`src/rtl/mmem_rd_addr_gen_pkg.sv`:
```
// mem_pckg: main-memory read-command types shared by the read address generator
package mem_pckg;
    localparam int C_MMEM_ADDR_WDT = 16;
    typedef enum logic [1:0] {PM_IDLE, PM_INTERN, PM_EXTERN} mem_port_mux_t;
    typedef enum logic [1:0] {DT_INT8, DT_INT16, DT_FP16, DT_FP32} data_type_t;
    typedef struct packed {
        logic                       cmd_rd_en;
        logic [C_MMEM_ADDR_WDT-1:0] cmd_rd_addr;
        mem_port_mux_t              cmd_rd_port_mux;
        data_type_t                 cmd_rd_data_vect_type;
        logic                       cmd_rd_data_vect_zero_padd;
        logic                       cmd_rd_data_vect_neg_inf_padd;
        logic                       cmd_rd_data_vect_last;
    } mem_cmd_rd_t;
    typedef enum logic [1:0] {S_IDLE, S_RUN, S_DONE} rd_addr_gen_state_t;
endpackage

```
`src/rtl/mmem_rd_addr_gen_grid_cnt.sv`:
```
// grid_cnt: row-major 2-D position counter with wrap, exposing the next position
// so the caller can build a registered command for it in the same cycle.
module grid_cnt #(
    parameter int W = 13
) (
    input  logic         clk,
    input  logic         rst,
    input  logic         clr,
    input  logic         load,
    input  logic         adv,
    input  logic [W-1:0] rows,
    input  logic [W-1:0] cols,
    output logic [W-1:0] nxt_row,
    output logic [W-1:0] nxt_col,
    output logic         last,
    output logic         nxt_last
);
    logic [W-1:0] row, col;
    logic         col_end, row_end;
    always_comb begin
        col_end  = col == cols - W'(1);
        row_end  = row == rows - W'(1);
        nxt_col  = col_end ? '0 : col + W'(1);
        nxt_row  = col_end ? (row_end ? '0 : row + W'(1)) : row;
        last     = col_end && row_end;
        nxt_last = nxt_row == rows - W'(1) && nxt_col == cols - W'(1);
    end
    always_ff @(posedge clk or posedge rst)
        if (rst) begin
            row <= '0;
            col <= '0;
        end else if (clr || load) begin
            row <= '0;
            col <= '0;
        end else if (adv) begin
            row <= nxt_row;
            col <= nxt_col;
        end
endmodule

```
`src/rtl/mmem_rd_addr_gen.sv`:
```
// mmem_rd_addr_gen: walks a padded feature map in row-major order and issues one
// main-memory read command per position, flagging border positions as padding.
module mmem_rd_addr_gen
    import mem_pckg::*;
#(
    parameter int DIM_WDT = 10,
    parameter int PAD_WDT = 2
) (
    input  logic                       clk,
    input  logic                       rst,
    input  logic                       en,
    input  logic                       clear,
    input  logic                       stall,
    input  logic                       start,
    output logic                       done,
    output logic                       busy,
    input  logic [C_MMEM_ADDR_WDT-1:0] cfg_base_addr,
    input  logic [DIM_WDT-1:0]         cfg_h,
    input  logic [DIM_WDT-1:0]         cfg_w,
    input  logic [PAD_WDT-1:0]         cfg_pad,
    input  logic                       cfg_pad_neg_inf,
    input  mem_port_mux_t              cfg_port_mux,
    input  data_type_t                 cfg_data_type,
    output mem_cmd_rd_t                rd_cmd
);
    localparam int PW = DIM_WDT + PAD_WDT + 1;
    localparam int AW = C_MMEM_ADDR_WDT;

    function automatic logic interior(input logic [PW-1:0] r, c, p, h, w);
        return r >= p && r < p + h && c >= p && c < p + w;
    endfunction

    function automatic mem_cmd_rd_t mk(input logic in_b, input logic [AW-1:0] a, input logic ni,
                                       input logic lst, input mem_port_mux_t m, input data_type_t d);
        mem_cmd_rd_t c;
        c = '0;
        c.cmd_rd_en = 1'b1;
        c.cmd_rd_addr = in_b ? a : '0;
        c.cmd_rd_port_mux = m;
        c.cmd_rd_data_vect_type = d;
        c.cmd_rd_data_vect_zero_padd = !in_b && !ni;
        c.cmd_rd_data_vect_neg_inf_padd = !in_b && ni;
        c.cmd_rd_data_vect_last = lst;
        return c;
    endfunction

    rd_addr_gen_state_t state;
    logic [PW-1:0]      h_r, w_r, pad_r, rows_r, cols_r;
    logic [AW-1:0]      addr_r;
    logic               neg_r, empty_r;
    mem_port_mux_t      mux_r;
    data_type_t         dt_r;
    logic [PW-1:0]      s_h, s_w, s_pad, s_rows, s_cols, nxt_row, nxt_col;
    logic               s_in, s_last, s_empty, n_in, go, adv, last, nxt_last;

    always_comb begin
        s_h     = PW'(cfg_h);
        s_w     = PW'(cfg_w);
        s_pad   = PW'(cfg_pad);
        s_rows  = s_h + s_pad + s_pad;
        s_cols  = s_w + s_pad + s_pad;
        s_empty = cfg_h == '0 || cfg_w == '0;
        s_in    = interior('0, '0, s_pad, s_h, s_w);
        s_last  = s_rows == PW'(1) && s_cols == PW'(1);
        n_in    = interior(nxt_row, nxt_col, pad_r, h_r, w_r);
        go      = en && !stall;
        adv     = state == S_RUN && !empty_r && go && !last;
    end

    grid_cnt #(.W(PW)) u_grid (
        .clk      (clk),
        .rst      (rst),
        .clr      (clear),
        .load     (state == S_IDLE && start && en),
        .adv      (adv),
        .rows     (rows_r),
        .cols     (cols_r),
        .nxt_row  (nxt_row),
        .nxt_col  (nxt_col),
        .last     (last),
        .nxt_last (nxt_last)
    );

    always_ff @(posedge clk or posedge rst)
        if (rst) begin
            state <= S_IDLE; rd_cmd <= '0; done <= 1'b0; busy <= 1'b0; addr_r <= '0; empty_r <= 1'b0;
            h_r <= '0; w_r <= '0; pad_r <= '0; rows_r <= '0; cols_r <= '0; neg_r <= 1'b0;
            mux_r <= PM_IDLE; dt_r <= DT_INT8;
        end else if (clear) begin
            state <= S_IDLE; rd_cmd <= '0; done <= 1'b0; busy <= 1'b0; addr_r <= '0; empty_r <= 1'b0;
            h_r <= '0; w_r <= '0; pad_r <= '0; rows_r <= '0; cols_r <= '0; neg_r <= 1'b0;
            mux_r <= PM_IDLE; dt_r <= DT_INT8;
        end else begin
            done <= 1'b0;
            case (state)
                S_IDLE: if (start && en) begin
                    state <= S_RUN; busy <= 1'b1; empty_r <= s_empty;
                    h_r <= s_h; w_r <= s_w; pad_r <= s_pad; rows_r <= s_rows; cols_r <= s_cols;
                    neg_r <= cfg_pad_neg_inf; mux_r <= cfg_port_mux; dt_r <= cfg_data_type;
                    rd_cmd <= s_empty ? '0 : mk(s_in, cfg_base_addr, cfg_pad_neg_inf, s_last, cfg_port_mux, cfg_data_type);
                    addr_r <= cfg_base_addr + AW'(s_in);
                end
                S_RUN: if (empty_r || (go && last)) begin
                    // Empty frames skip straight to DONE so done still lands two cycles after start.
                    state <= S_DONE; done <= 1'b1; rd_cmd <= '0;
                end else if (go) begin
                    rd_cmd <= mk(n_in, addr_r, neg_r, nxt_last, mux_r, dt_r);
                    addr_r <= addr_r + AW'(n_in);
                end
                default: begin
                    state <= S_IDLE; busy <= 1'b0;
                end
            endcase
        end
endmodule

```
`config.mk`:
```
export PLATFORM = asap7
export DESIGN_NAME = mmem_rd_addr_gen
export DESIGN_NICKNAME = d
export VERILOG_FILES = /design/src/rtl/mmem_rd_addr_gen_pkg.sv /design/src/rtl/mmem_rd_addr_gen_grid_cnt.sv /design/src/rtl/mmem_rd_addr_gen.sv
export SDC_FILE = /design/constraint.sdc
export NUM_CORES = 1
export LEC_CHECK = 0
export BUFFER_PORTS_ARGS = -buffer_cell BUFx2_ASAP7_75t_R
export CAP_MARGIN = 20
export CORE_MARGIN = 0.5
export CORE_UTILIZATION = 55
export CORNER = TC
export DETAILED_ROUTE_END_ITERATION = 16
export GPL_ROUTABILITY_DRIVEN = 0
export PLACE_DENSITY = 0.82
export REMOVE_ABC_BUFFERS = 1
export SYNTH_ARGS = -nofsm -noshare
export SYNTH_HDL_FRONTEND = slang
export SYNTH_SLANG_ARGS = --single-unit
```
`constraint.sdc`:
```
# times in ps, capacitances in fF
create_clock -name clk -period 1245 [get_ports clk]
set_input_delay 249 -clock clk [delete_from_list [all_inputs] [get_ports clk]]
set_output_delay 249 -clock clk [all_outputs]
set_load 5 [all_outputs]
```
==> results of run 1 <==
how the worst max path moves through the flow:
stage | startpoint | to | slack, ps | cells past startpoint
2_1_floorplan | cfg_pad[1] | rd_cmd[0] | 460 | 16
3_3_place_gp | cols_r[0] | rd_cmd[11] | 398 | 13
3_5_place_dp | cols_r[0] | rd_cmd[12] | 381 | 13
4_1_cts | cols_r[0] | rd_cmd[15] | 382 | 13
5_1_grt | cols_r[0] | rd_cmd[16] | 342 | 13
6_report | cols_r[0] | rd_cmd[15] | 353 | 13
flip-flops by register name, summed over array words and instances, names as in the netlist:
| register | count |
|---|---|
| mux_r | 2 |
| state | 2 |
| u_grid.col | 13 |
| done | 1 |
| rd_cmd | 24 |
| pad_r | 2 |
| neg_r | 1 |
| u_grid.row | 13 |
| cols_r | 11 |
| rows_r | 11 |
| empty_r | 1 |
| dt_r | 2 |
| w_r | 9 |
| h_r | 9 |
| busy | 1 |
| addr_r | 16 |
kinds of logic after synthesis:
kind of cell	Yosys count
compound gates	336
xor+xnor	122
fa+ha+maj	8
buf+inv	204
flops	118
other cells	1
simple gates	430
final cells by class:
class	instances	area [µm²]	share of cell area
clock buffer	24	4.45	0.0260
clock inverter	6	0.496	0.00290
inverter	121	5.34	0.0312
multi-input combinational	896	102	0.594
sequential	118	44.7	0.261
tap	124	3.62	0.0211
tie	118	5.16	0.0301
timing repair buffer	78	5.74	0.0336
cell usage after synthesis (all sizes together):
| master | count |
|---|---|
| INV | 121 |
| DFFASRHQN | 118 |
| NAND2 | 86 |
| AO21 | 84 |
| BUF | 83 |
| XNOR2 | 77 |
| OR3 | 60 |
| AND3 | 58 |
| OA211 | 58 |
| AND2 | 48 |
| XOR2 | 45 |
| AND4 | 40 |
| NOR2 | 37 |
| OAI21 | 36 |
| AO32 | 34 |
| OR4 | 33 |
| AO22 | 30 |
| OA21 | 27 |
| AND5 | 21 |
| OR2 | 19 |
| AOI21 | 14 |
| OAI22 | 13 |
| AOI211 | 11 |
| OR5 | 11 |
| NOR3 | 9 |
| NAND3 | 8 |
| AOI22 | 7 |
| FA | 6 |
| AO31 | 5 |
| AO211 | 3 |
| AO221 | 3 |
| OA22 | 3 |
| OA33 | 3 |
| AOI221 | 2 |
| MAJ | 2 |
| OA31 | 2 |
| OA222 | 1 |
| TIEHI | 1 |
report_power, final:
group / switching (mW) / internal (mW) / total, mW
Clock: 0.0484 / 0.0744 / 0.123
Combinational: 0.0685 / 0.0579 / 0.126
Sequential: 0.0126 / 0.0814 / 0.0940
per-layer routing:
layer,GRT usage,up-vias,part of all wire
M3,0.277,1127,0.50
M4,0.0311,83,0.15
M6,0,0,0
M1,-,4528,-
M5,0.0266,0,0.020
M7,0,-,0
M2,0.338,6910,0.33
critical path, cell delays in order, from the launching register on:
cell and delay [ps]:
DFFASRHQNx1 100, AND4x1 137, AOI211x1 44, OR4x1 51, AO21x1 26, OR5x1 113
OR4x2 78, NOR2x1 25, AOI21x1 15, OR5x1 53, OR3x1 43, NOR3x1 86
AO32x1 46, AO22x1 24
per-stage QoR:
step / setup WS (ps) / util / hold WS [ps] / power (mW)
finish: 353 / 0.605 / 58.7 / 0.343
global route: 342 / 0.605 / 59.6 / 0.352
CTS: 382 / 0.605 / 57.8 / 0.342
detailed placement: 381 / 0.588 / 57.8 / 0.220
global placement: 398 / 0.588 / 56.7 / 0.218
floorplan: 460 / - / 55.0 / 0.198
==> impl_metrics.json, run 1 <==
{
  "status": "complete, no violations",
  "synth_adder_area_share": 0.00939,
  "placed_area_um2": 166,
  "postSynthAreaPerCell_um2": 0.130,
  "period_needed_ps": 892,
  "core_area_um2": 283,
  "worstPathArrival_ps": 954,
  "syn_to_final_growth_pct": 8.15,
  "hold_viol_final": 0,
  "fin_nets": 1405,
  "grt_overflow": 0,
  "leakage_nw": 128,
  "synth_top_area_share": 0.283,
  "numCtsBuffers": 17,
  "dieArea_um2": 323,
  "critPathLaunchType": "flip-flop",
  "cts_num_sinks": 118,
  "ant_nets": 0,
  "fin_cells": 1485,
  "yosysTopAreaCell": "DFFASRHQNx1",
  "synthDistinctLibCells": 47,
  "hp-start": "rd_cmd[2]",
  "final_cell_mix": "INVx1 (119), DFFASRHQNx1 (118), TIEHIx1 (118)",
  "place_inst": 1455,
  "dieHeight_um": 18.0,
  "setup_viol": 0,
  "cts_max_level": 4,
  "drtIter0Drc": 417,
  "rsz0062_at_grt": "false",
  "synth_compound_area_frac": 0.250,
  "postCtsSetupBuffers": 0,
  "max_freq_mhz": 1120,
  "synth-seq-area-share": 0.283,
  "hold_class": "flip-flop to flip-flop",
  "r2r_start": "cols_r[0]",
  "clockBufferDepth": 2,
  "finalClockSkew_ps": 11.9,
  "cp_max_fo": 26,
  "start_util": 0.560,
  "grt_usage": 0.137,
  "worstSetupPathType": "flip-flop to flip-flop",
  "synth_comb_area_leader": "simple AND/OR/NAND/NOR gates",
  "wl_m4_um": 536,
  "routed-wl-m3_um": 1820,
  "ios": 75,
  "die_w_um": 18.0,
  "fin_area_um2": 171,
  "yosys-top-cells-area": "DFFASRHQNx1 (28%), XNOR2x2 (7.7%), NAND2x1 (4.7%), AO21x1 (4.6%), XOR2x2 (4.6%)",
  "power_per_cell_area_nw_per_um2": 2010,
  "place_hpwl_um": 2680,
  "first_global_vias": 11100,
  "max_cap_viol_count": 0,
  "tns_ps": 0,
  "rows": 62,
  "ir_drop_mv": 0.871,
  "synth-xor-area-share": 0.124,
  "drc": 0,
  "syn_inst": 1219,
  "slew_violations": 0,
  "timing.rr.end": "rd_cmd[15]",
  "detail_route.wl_per_cell_um": 2.46,
  "min_path_cells": 1,
  "cts_resized": 0,
  "min_to": "rd_cmd[2]",
  "endpoint_kind": "flip-flop",
  "port_buffers": 74,
  "syn_area_um2": 158,
  "drive_gt1_frac": 0.299,
  "grt_pass1_wl_um": 5650,
  "fin_crit_sh": 0.716,
  "tightest_slew_ps": 250,
  "antenna_cells": 0,
  "wl_um": 3660,
  "wl_m2_um": 1220,
  "hold_buffers": 0,
  "timing.slew.headroom": 0.220,
  "synth_warnings": 1,
  "cp.required_ps": 1307,
  "synthSimpleGateAreaFrac": 0.259,
  "cts_tree": "done",
  "num-fill-cells": 1410,
  "final_common_cell": "INVx1",
  "r2r_cells": 13,
  "clk_pin_slew_ps": 14,
  "synth_seq_cells": 118,
  "reg2reg_slack_ps": 353,
  "clock_latency_ps": 90,
  "grt_max_degree": 77,
  "firstDrtPassIters": 4,
  "via_per_inst": 8.52,
  "dr_total_vias": 12600,
  "cts_root_buf": "BUFx4"
}
No activity file was read; power rests on OpenSTA's default activity.
==> inputs of run 2 (changes only) <==
==> constraint.sdc (replaced) <==
# times in ps, capacitances in fF
create_clock -name clk -period 840 [get_ports clk]
set_input_delay 168 -clock clk [delete_from_list [all_inputs] [get_ports clk]]
set_output_delay 168 -clock clk [all_outputs]
set_load 5 [all_outputs]
==> impl_metrics.json, run 2 (same netlist as run 1, synthesis figures left out) <==
{
  "status": "complete, no violations",
  "cts_resized": 0,
  "wl_m2_um": 1280,
  "final_common_cell": "INVx1",
  "r2r_cells": 14,
  "hold_buffers": 0,
  "port_buffers": 74,
  "startpoint": "cols_r[1]",
  "p_total_mw": 0.514,
  "rsz0062_at_grt": "false",
  "r2r_start": "cols_r[1]",
  "hold_viol_final": 0,
  "timing.hold.ws_ps": 59.5,
  "wl_m4_um": 533,
  "timing.rr.end": "rd_cmd[15]",
  "clk_pin_slew_ps": 15,
  "endpoint_kind": "flip-flop",
  "largest_register_ffs": 24,
  "start_util": 0.560,
  "max_freq_mhz": 1340,
  "regMostFlops": "rd_cmd",
  "syn_to_final_growth_pct": 9.12,
  "top_regs": "rd_cmd: 24 flops, addr_r: 16 flops",
  "wl_um": 3680,
  "drc": 0,
  "routed-wl-m3_um": 1810,
  "detail_route.wl_per_cell_um": 2.45,
  "tightest_slew_ps": 238,
  "reg2reg_slack_ps": 96,
  "num-fill-cells": 1402,
  "worstSetupPathType": "flip-flop to flip-flop",
  "setup_viol": 0,
  "finalClockSkew_ps": 7.22,
  "via_per_inst": 8.41,
  "pre_cts_slack_ps": 78.7,
  "fin_cells": 1499,
  "fin_nets": 1417,
  "fin_area_um2": 173,
  "placed_area_um2": 167,
  "dieHeight_um": 18.0,
  "hold_class": "flip-flop to flip-flop",
  "tns_ps": 0,
  "core_area_um2": 283,
  "dr_total_vias": 12600,
  "max_cap_viol_count": 0,
  "endpoint": "rd_cmd[15]",
  "final_core_util": 0.611,
  "cp.required_ps": 904,
  "timing.slew.headroom": 0.256,
  "cts_tree": "done",
  "final_cell_mix": "INVx1 (119), DFFASRHQNx1 (118), TIEHIx1 (118)",
  "grt_overflow": 0,
  "cts_num_sinks": 118,
  "cts_max_level": 4,
  "ant_nets": 0,
  "cts_root_buf": "BUFx4",
  "leakage_nw": 130,
  "first_global_vias": 11100,
  "ir_drop_mv": 1.75,
  "place_inst": 1466,
  "grt_usage": 0.138,
  "worst_slack_ps": 96.3,
  "grt_pass1_wl_um": 5680,
  "rows": 62,
  "postCtsSetupBuffers": 0,
  "place_hpwl_um": 2700,
  "fin_crit_sh": 0.885,
  "grt_max_degree": 83,
  "numCtsBuffers": 17,
  "power_per_cell_area_nw_per_um2": 2980,
  "cp_max_fo": 24,
  "clockBufferDepth": 2,
  "drtIter0Drc": 355,
  "period_needed_ps": 744,
  "critPathLaunchType": "flip-flop",
  "worstPathArrival_ps": 807,
  "die_w_um": 18.0,
  "antenna_cells": 0,
  "dieArea_um2": 323,
  "clock_latency_ps": 87,
  "drive_gt1_frac": 0.306,
  "ios": 75,
  "slew_violations": 0,
  "firstDrtPassIters": 4
}
[run 2: cell count changes in the layout (fill, tap and decap cells not counted), sizes merged]
cell,previous run,this run
BUF,102,110
INV,127,133
[run 2: critical path: stages, from the launching register on]
cell	delay, ps
DFFASRHQNx1	87
AND4x1	93
BUFx3	52
NAND3x1	18
OAI21x1	16
OA31x2	41
AND4x2	46
NAND2x2	37
NAND2x1	46
OAI22x1	19
OR5x1	54
OR3x1	44
NOR3x1	80
AO32x1	45
AO22x1	23
[run 2: final cells by class]
type / count / area (µm²) / area share
Clock buffer: 20 / 3.92 / 0.0227
Tie cell: 118 / 5.16 / 0.0299
Multi-Input combinational cell: 896 / 102 / 0.589
Inverter: 121 / 5.34 / 0.0309
Tap cell: 124 / 3.62 / 0.0209
Sequential cell: 118 / 44.7 / 0.259
Clock inverter: 12 / 1.15 / 0.00667
Timing Repair Buffer: 90 / 7.14 / 0.0414
[run 2: how the worst min path moves through the flow]
stage               startpoint        end  slack (ps)  depth (start not counted)
CTS                  rd_cmd[1]  rd_cmd[1]          59                          1
floorplan            rd_cmd[2]  rd_cmd[2]          55                          1
global route         rd_cmd[1]  rd_cmd[1]          61                          1
finish               rd_cmd[1]  rd_cmd[1]          59                          1
detailed placement   rd_cmd[1]  rd_cmd[1]          58                          1
global placement     rd_cmd[2]  rd_cmd[2]          59                          1
[run 2: metal layers]
layer,GRT usage,up-vias,share of wire
M7,0,-,0
M6,0,0,0
M5,0.0224,0,0.015
M4,0.0372,85,0.14
M3,0.273,1095,0.49
M2,0.342,6871,0.35
M1,-,4554,-
[run 2: report_power, final]
group / internal (mW) / switching (mW) / total, mW
Combinational: 0.0875 / 0.104 / 0.192
Clock: 0.104 / 0.0810 / 0.185
Sequential: 0.121 / 0.0167 / 0.137
Total: 0.312 / 0.202 / 0.514
==> inputs of run 3 (changes only) <==
--- a/config.mk
+++ b/config.mk
@@ -8,11 +8,11 @@
 export BUFFER_PORTS_ARGS = -buffer_cell BUFx2_ASAP7_75t_R
 export CAP_MARGIN = 20
 export CORE_MARGIN = 0.5
-export CORE_UTILIZATION = 55
+export CORE_UTILIZATION = 56
 export CORNER = TC
 export DETAILED_ROUTE_END_ITERATION = 16
 export GPL_ROUTABILITY_DRIVEN = 0
-export PLACE_DENSITY = 0.82
+export PLACE_DENSITY = 0.86
 export REMOVE_ABC_BUFFERS = 1
 export SYNTH_ARGS = -nofsm -noshare
 export SYNTH_HDL_FRONTEND = slang
==> constraint.sdc (replaced) <==
# times in ps, capacitances in fF
create_clock -name clk -period 620 [get_ports clk]
set_input_delay 124 -clock clk [delete_from_list [all_inputs] [get_ports clk]]
set_output_delay 124 -clock clk [all_outputs]
set_load 5 [all_outputs]
==> impl_metrics.json, run 3 (same netlist as run 1, synthesis figures left out) <==
{
  "drtIter0Drc": 399,
  "final_common_cell": "INVx1",
  "multi_input_area_um2": 102,
  "clk_pin_slew_ps": 16,
  "worstSetupPathType": "flip-flop to flip-flop",
  "drive_gt1_frac": 0.364,
  "routed-wl-m3_um": 1970,
  "period_needed_ps": 624,
  "hold_buffers": 0,
  "cts_tree": "done",
  "tightest_slew_ps": 166,
  "place_hpwl_um": 2890,
  "cp_max_fo": 15,
  "die_w_um": 17.8,
  "grt_overflow": 0,
  "placed_area_um2": 177,
  "detail_route.wl_per_cell_um": 2.43,
  "dieHeight_um": 17.8,
  "cp.required_ps": 696,
  "status": "finished, violations left",
  "first_global_vias": 11700,
  "ir_drop_mv": 2.23,
  "core_area_um2": 280,
  "dieArea_um2": 317,
  "timing.hold.ws_ps": 58.9,
  "hold_class": "flip-flop to flip-flop",
  "cts_root_buf": "BUFx4",
  "top_regs": "rd_cmd: 24 flops, addr_r: 16 flops",
  "min_path_cells": 1,
  "largest_register_ffs": 24,
  "worstPathArrival_ps": 700,
  "syn_to_final_growth_pct": 16.1,
  "wl_m2_um": 1220,
  "drc": 0,
  "clockBufferDepth": 2,
  "cts_max_level": 4,
  "clock_latency_ps": 87,
  "hold_viol_final": 0,
  "min_to": "rd_cmd[2]",
  "fin_area_um2": 184,
  "num-fill-cells": 1249,
  "wl_m4_um": 644,
  "reg2reg_slack_ps": -4,
  "numCtsBuffers": 17,
  "cts_num_sinks": 118,
  "wl_um": 3900,
  "p_total_mw": 0.731,
  "dr_total_vias": 13300,
  "place_inst": 1563,
  "finalClockSkew_ps": 6.74,
  "hp-start": "rd_cmd[2]",
  "slew_violations": 0,
  "fin_crit_sh": 1.01,
  "worst_slack_ps": -4.21,
  "max_cap_viol_count": 0,
  "final_cell_mix": "INVx1 (119), DFFASRHQNx1 (118), TIEHIx1 (118)",
  "setup_viol": 5,
  "via_per_inst": 8.27,
  "grt_max_degree": 76,
  "regMostFlops": "rd_cmd",
  "antenna_cells": 0,
  "r2r_cells": 16,
  "ios": 75,
  "grt_usage": 0.148,
  "violations": "setup timing",
  "start_util": 0.565,
  "fin_cells": 1609,
  "topRoutingLayerUsed": "M5",
  "critPathLaunchType": "flip-flop",
  "power_per_cell_area_nw_per_um2": 3980,
  "ff_latch_area_um2": 44.7,
  "leakage_nw": 150,
  "grt_pass1_wl_um": 6030,
  "rows": 62,
  "max_freq_mhz": 1600,
  "endpoint_kind": "flip-flop",
  "timing.slew.headroom": 0.481,
  "timing.rr.end": "addr_r[9]",
  "ant_nets": 0,
  "pre_cts_slack_ps": -73.3,
  "port_buffers": 74,
  "firstDrtPassIters": 4,
  "fin_nets": 1527,
  "r2r_start": "cols_r[0]",
  "rsz0062_at_grt": "true"
}
==> run 3: changes by cell type in the layout (fill, tap and decap cells not counted), moves of 2 or more <==
cell    before  now
AND4x1      39   37
NOR3x2       0    2
BUFx3       15  106
BUFx6f       0   20
NOR3x1       9    7
AND4x2       1    3
INVx6        3    1
BUFx8        2    0
==> run 3: timing repair <==
item	CTS	global route
setup buffers	3	9
gates resized for setup	1	12
endpoints found under the setup margin	6	35
pin swaps	5	21
gates cloned	0	2
==> run 3: how the worst max path moves through the flow <==
stage	from	endpoint	slack [ps]	cells past startpoint
floorplan	cols_r[0]	rd_cmd[10]	-149	13
global placement	cfg_pad[1]	rd_cmd[0]	-56	17
detailed placement	cfg_pad[1]	rd_cmd[0]	-73	17
CTS	cols_r[2]	addr_r[9]	0.6	16
global route	cols_r[0]	addr_r[5]	-18	16
finish	cols_r[0]	addr_r[9]	-4	16
==> run 3: where the power goes <==
part / leakage [nW] / total [mW] / internal (mW) / switching (mW)
registers: 17.7 / 0.182 / 0.163 / 0.0185
logic: 125 / 0.301 / 0.144 / 0.156
clock network: 7.08 / 0.248 / 0.138 / 0.111
==> run 3: stage by stage <==
| stage | util | setup TNS, ps |
|---|---|---|
| finish | 0.656 | -12.5 |
| CTS | 0.650 | 0 |
| floorplan | - | -5610 |
| detailed placement | 0.631 | -80.3 |
| global placement | 0.631 | -56.1 |
| global route | 0.656 | -133 |
==> run 3: final cells by class <==
| type | count | area share |
|---|---|---|
| repair buffers | 200 | 0.0956 |
| multi-input cells | 896 | 0.556 |
| clock inverters | 12 | 0.00730 |
| tie cells | 118 | 0.0281 |
| well taps | 124 | 0.0197 |
| flip-flops and latches | 118 | 0.243 |
| inverters | 121 | 0.0290 |
| clock buffers | 20 | 0.0209 |
==> run 3: worst max-delay path, stage by stage, from the launching register on <==
cell and delay (ps):
DFFASRHQNx1 66, AND4x1 37, BUFx6f 26, AOI211x1 19, OR4x1 53, AO21x1 28
OR5x1 63, BUFx3 32, BUFx3 26, AND3x1 19, OR3x1 28, AND5x1 31
OR5x1 62, BUFx3 27, OR4x1 43, AO21x1 23, AO22x1 26
==> run 3: layer usage <==
layer	vias to the layer above	GRT usage
M1	4772	-
M2	7143	0.361
M3	1300	0.301
M4	86	0.0345
M5	0	0.0257
M6	0	0
M7	-	0
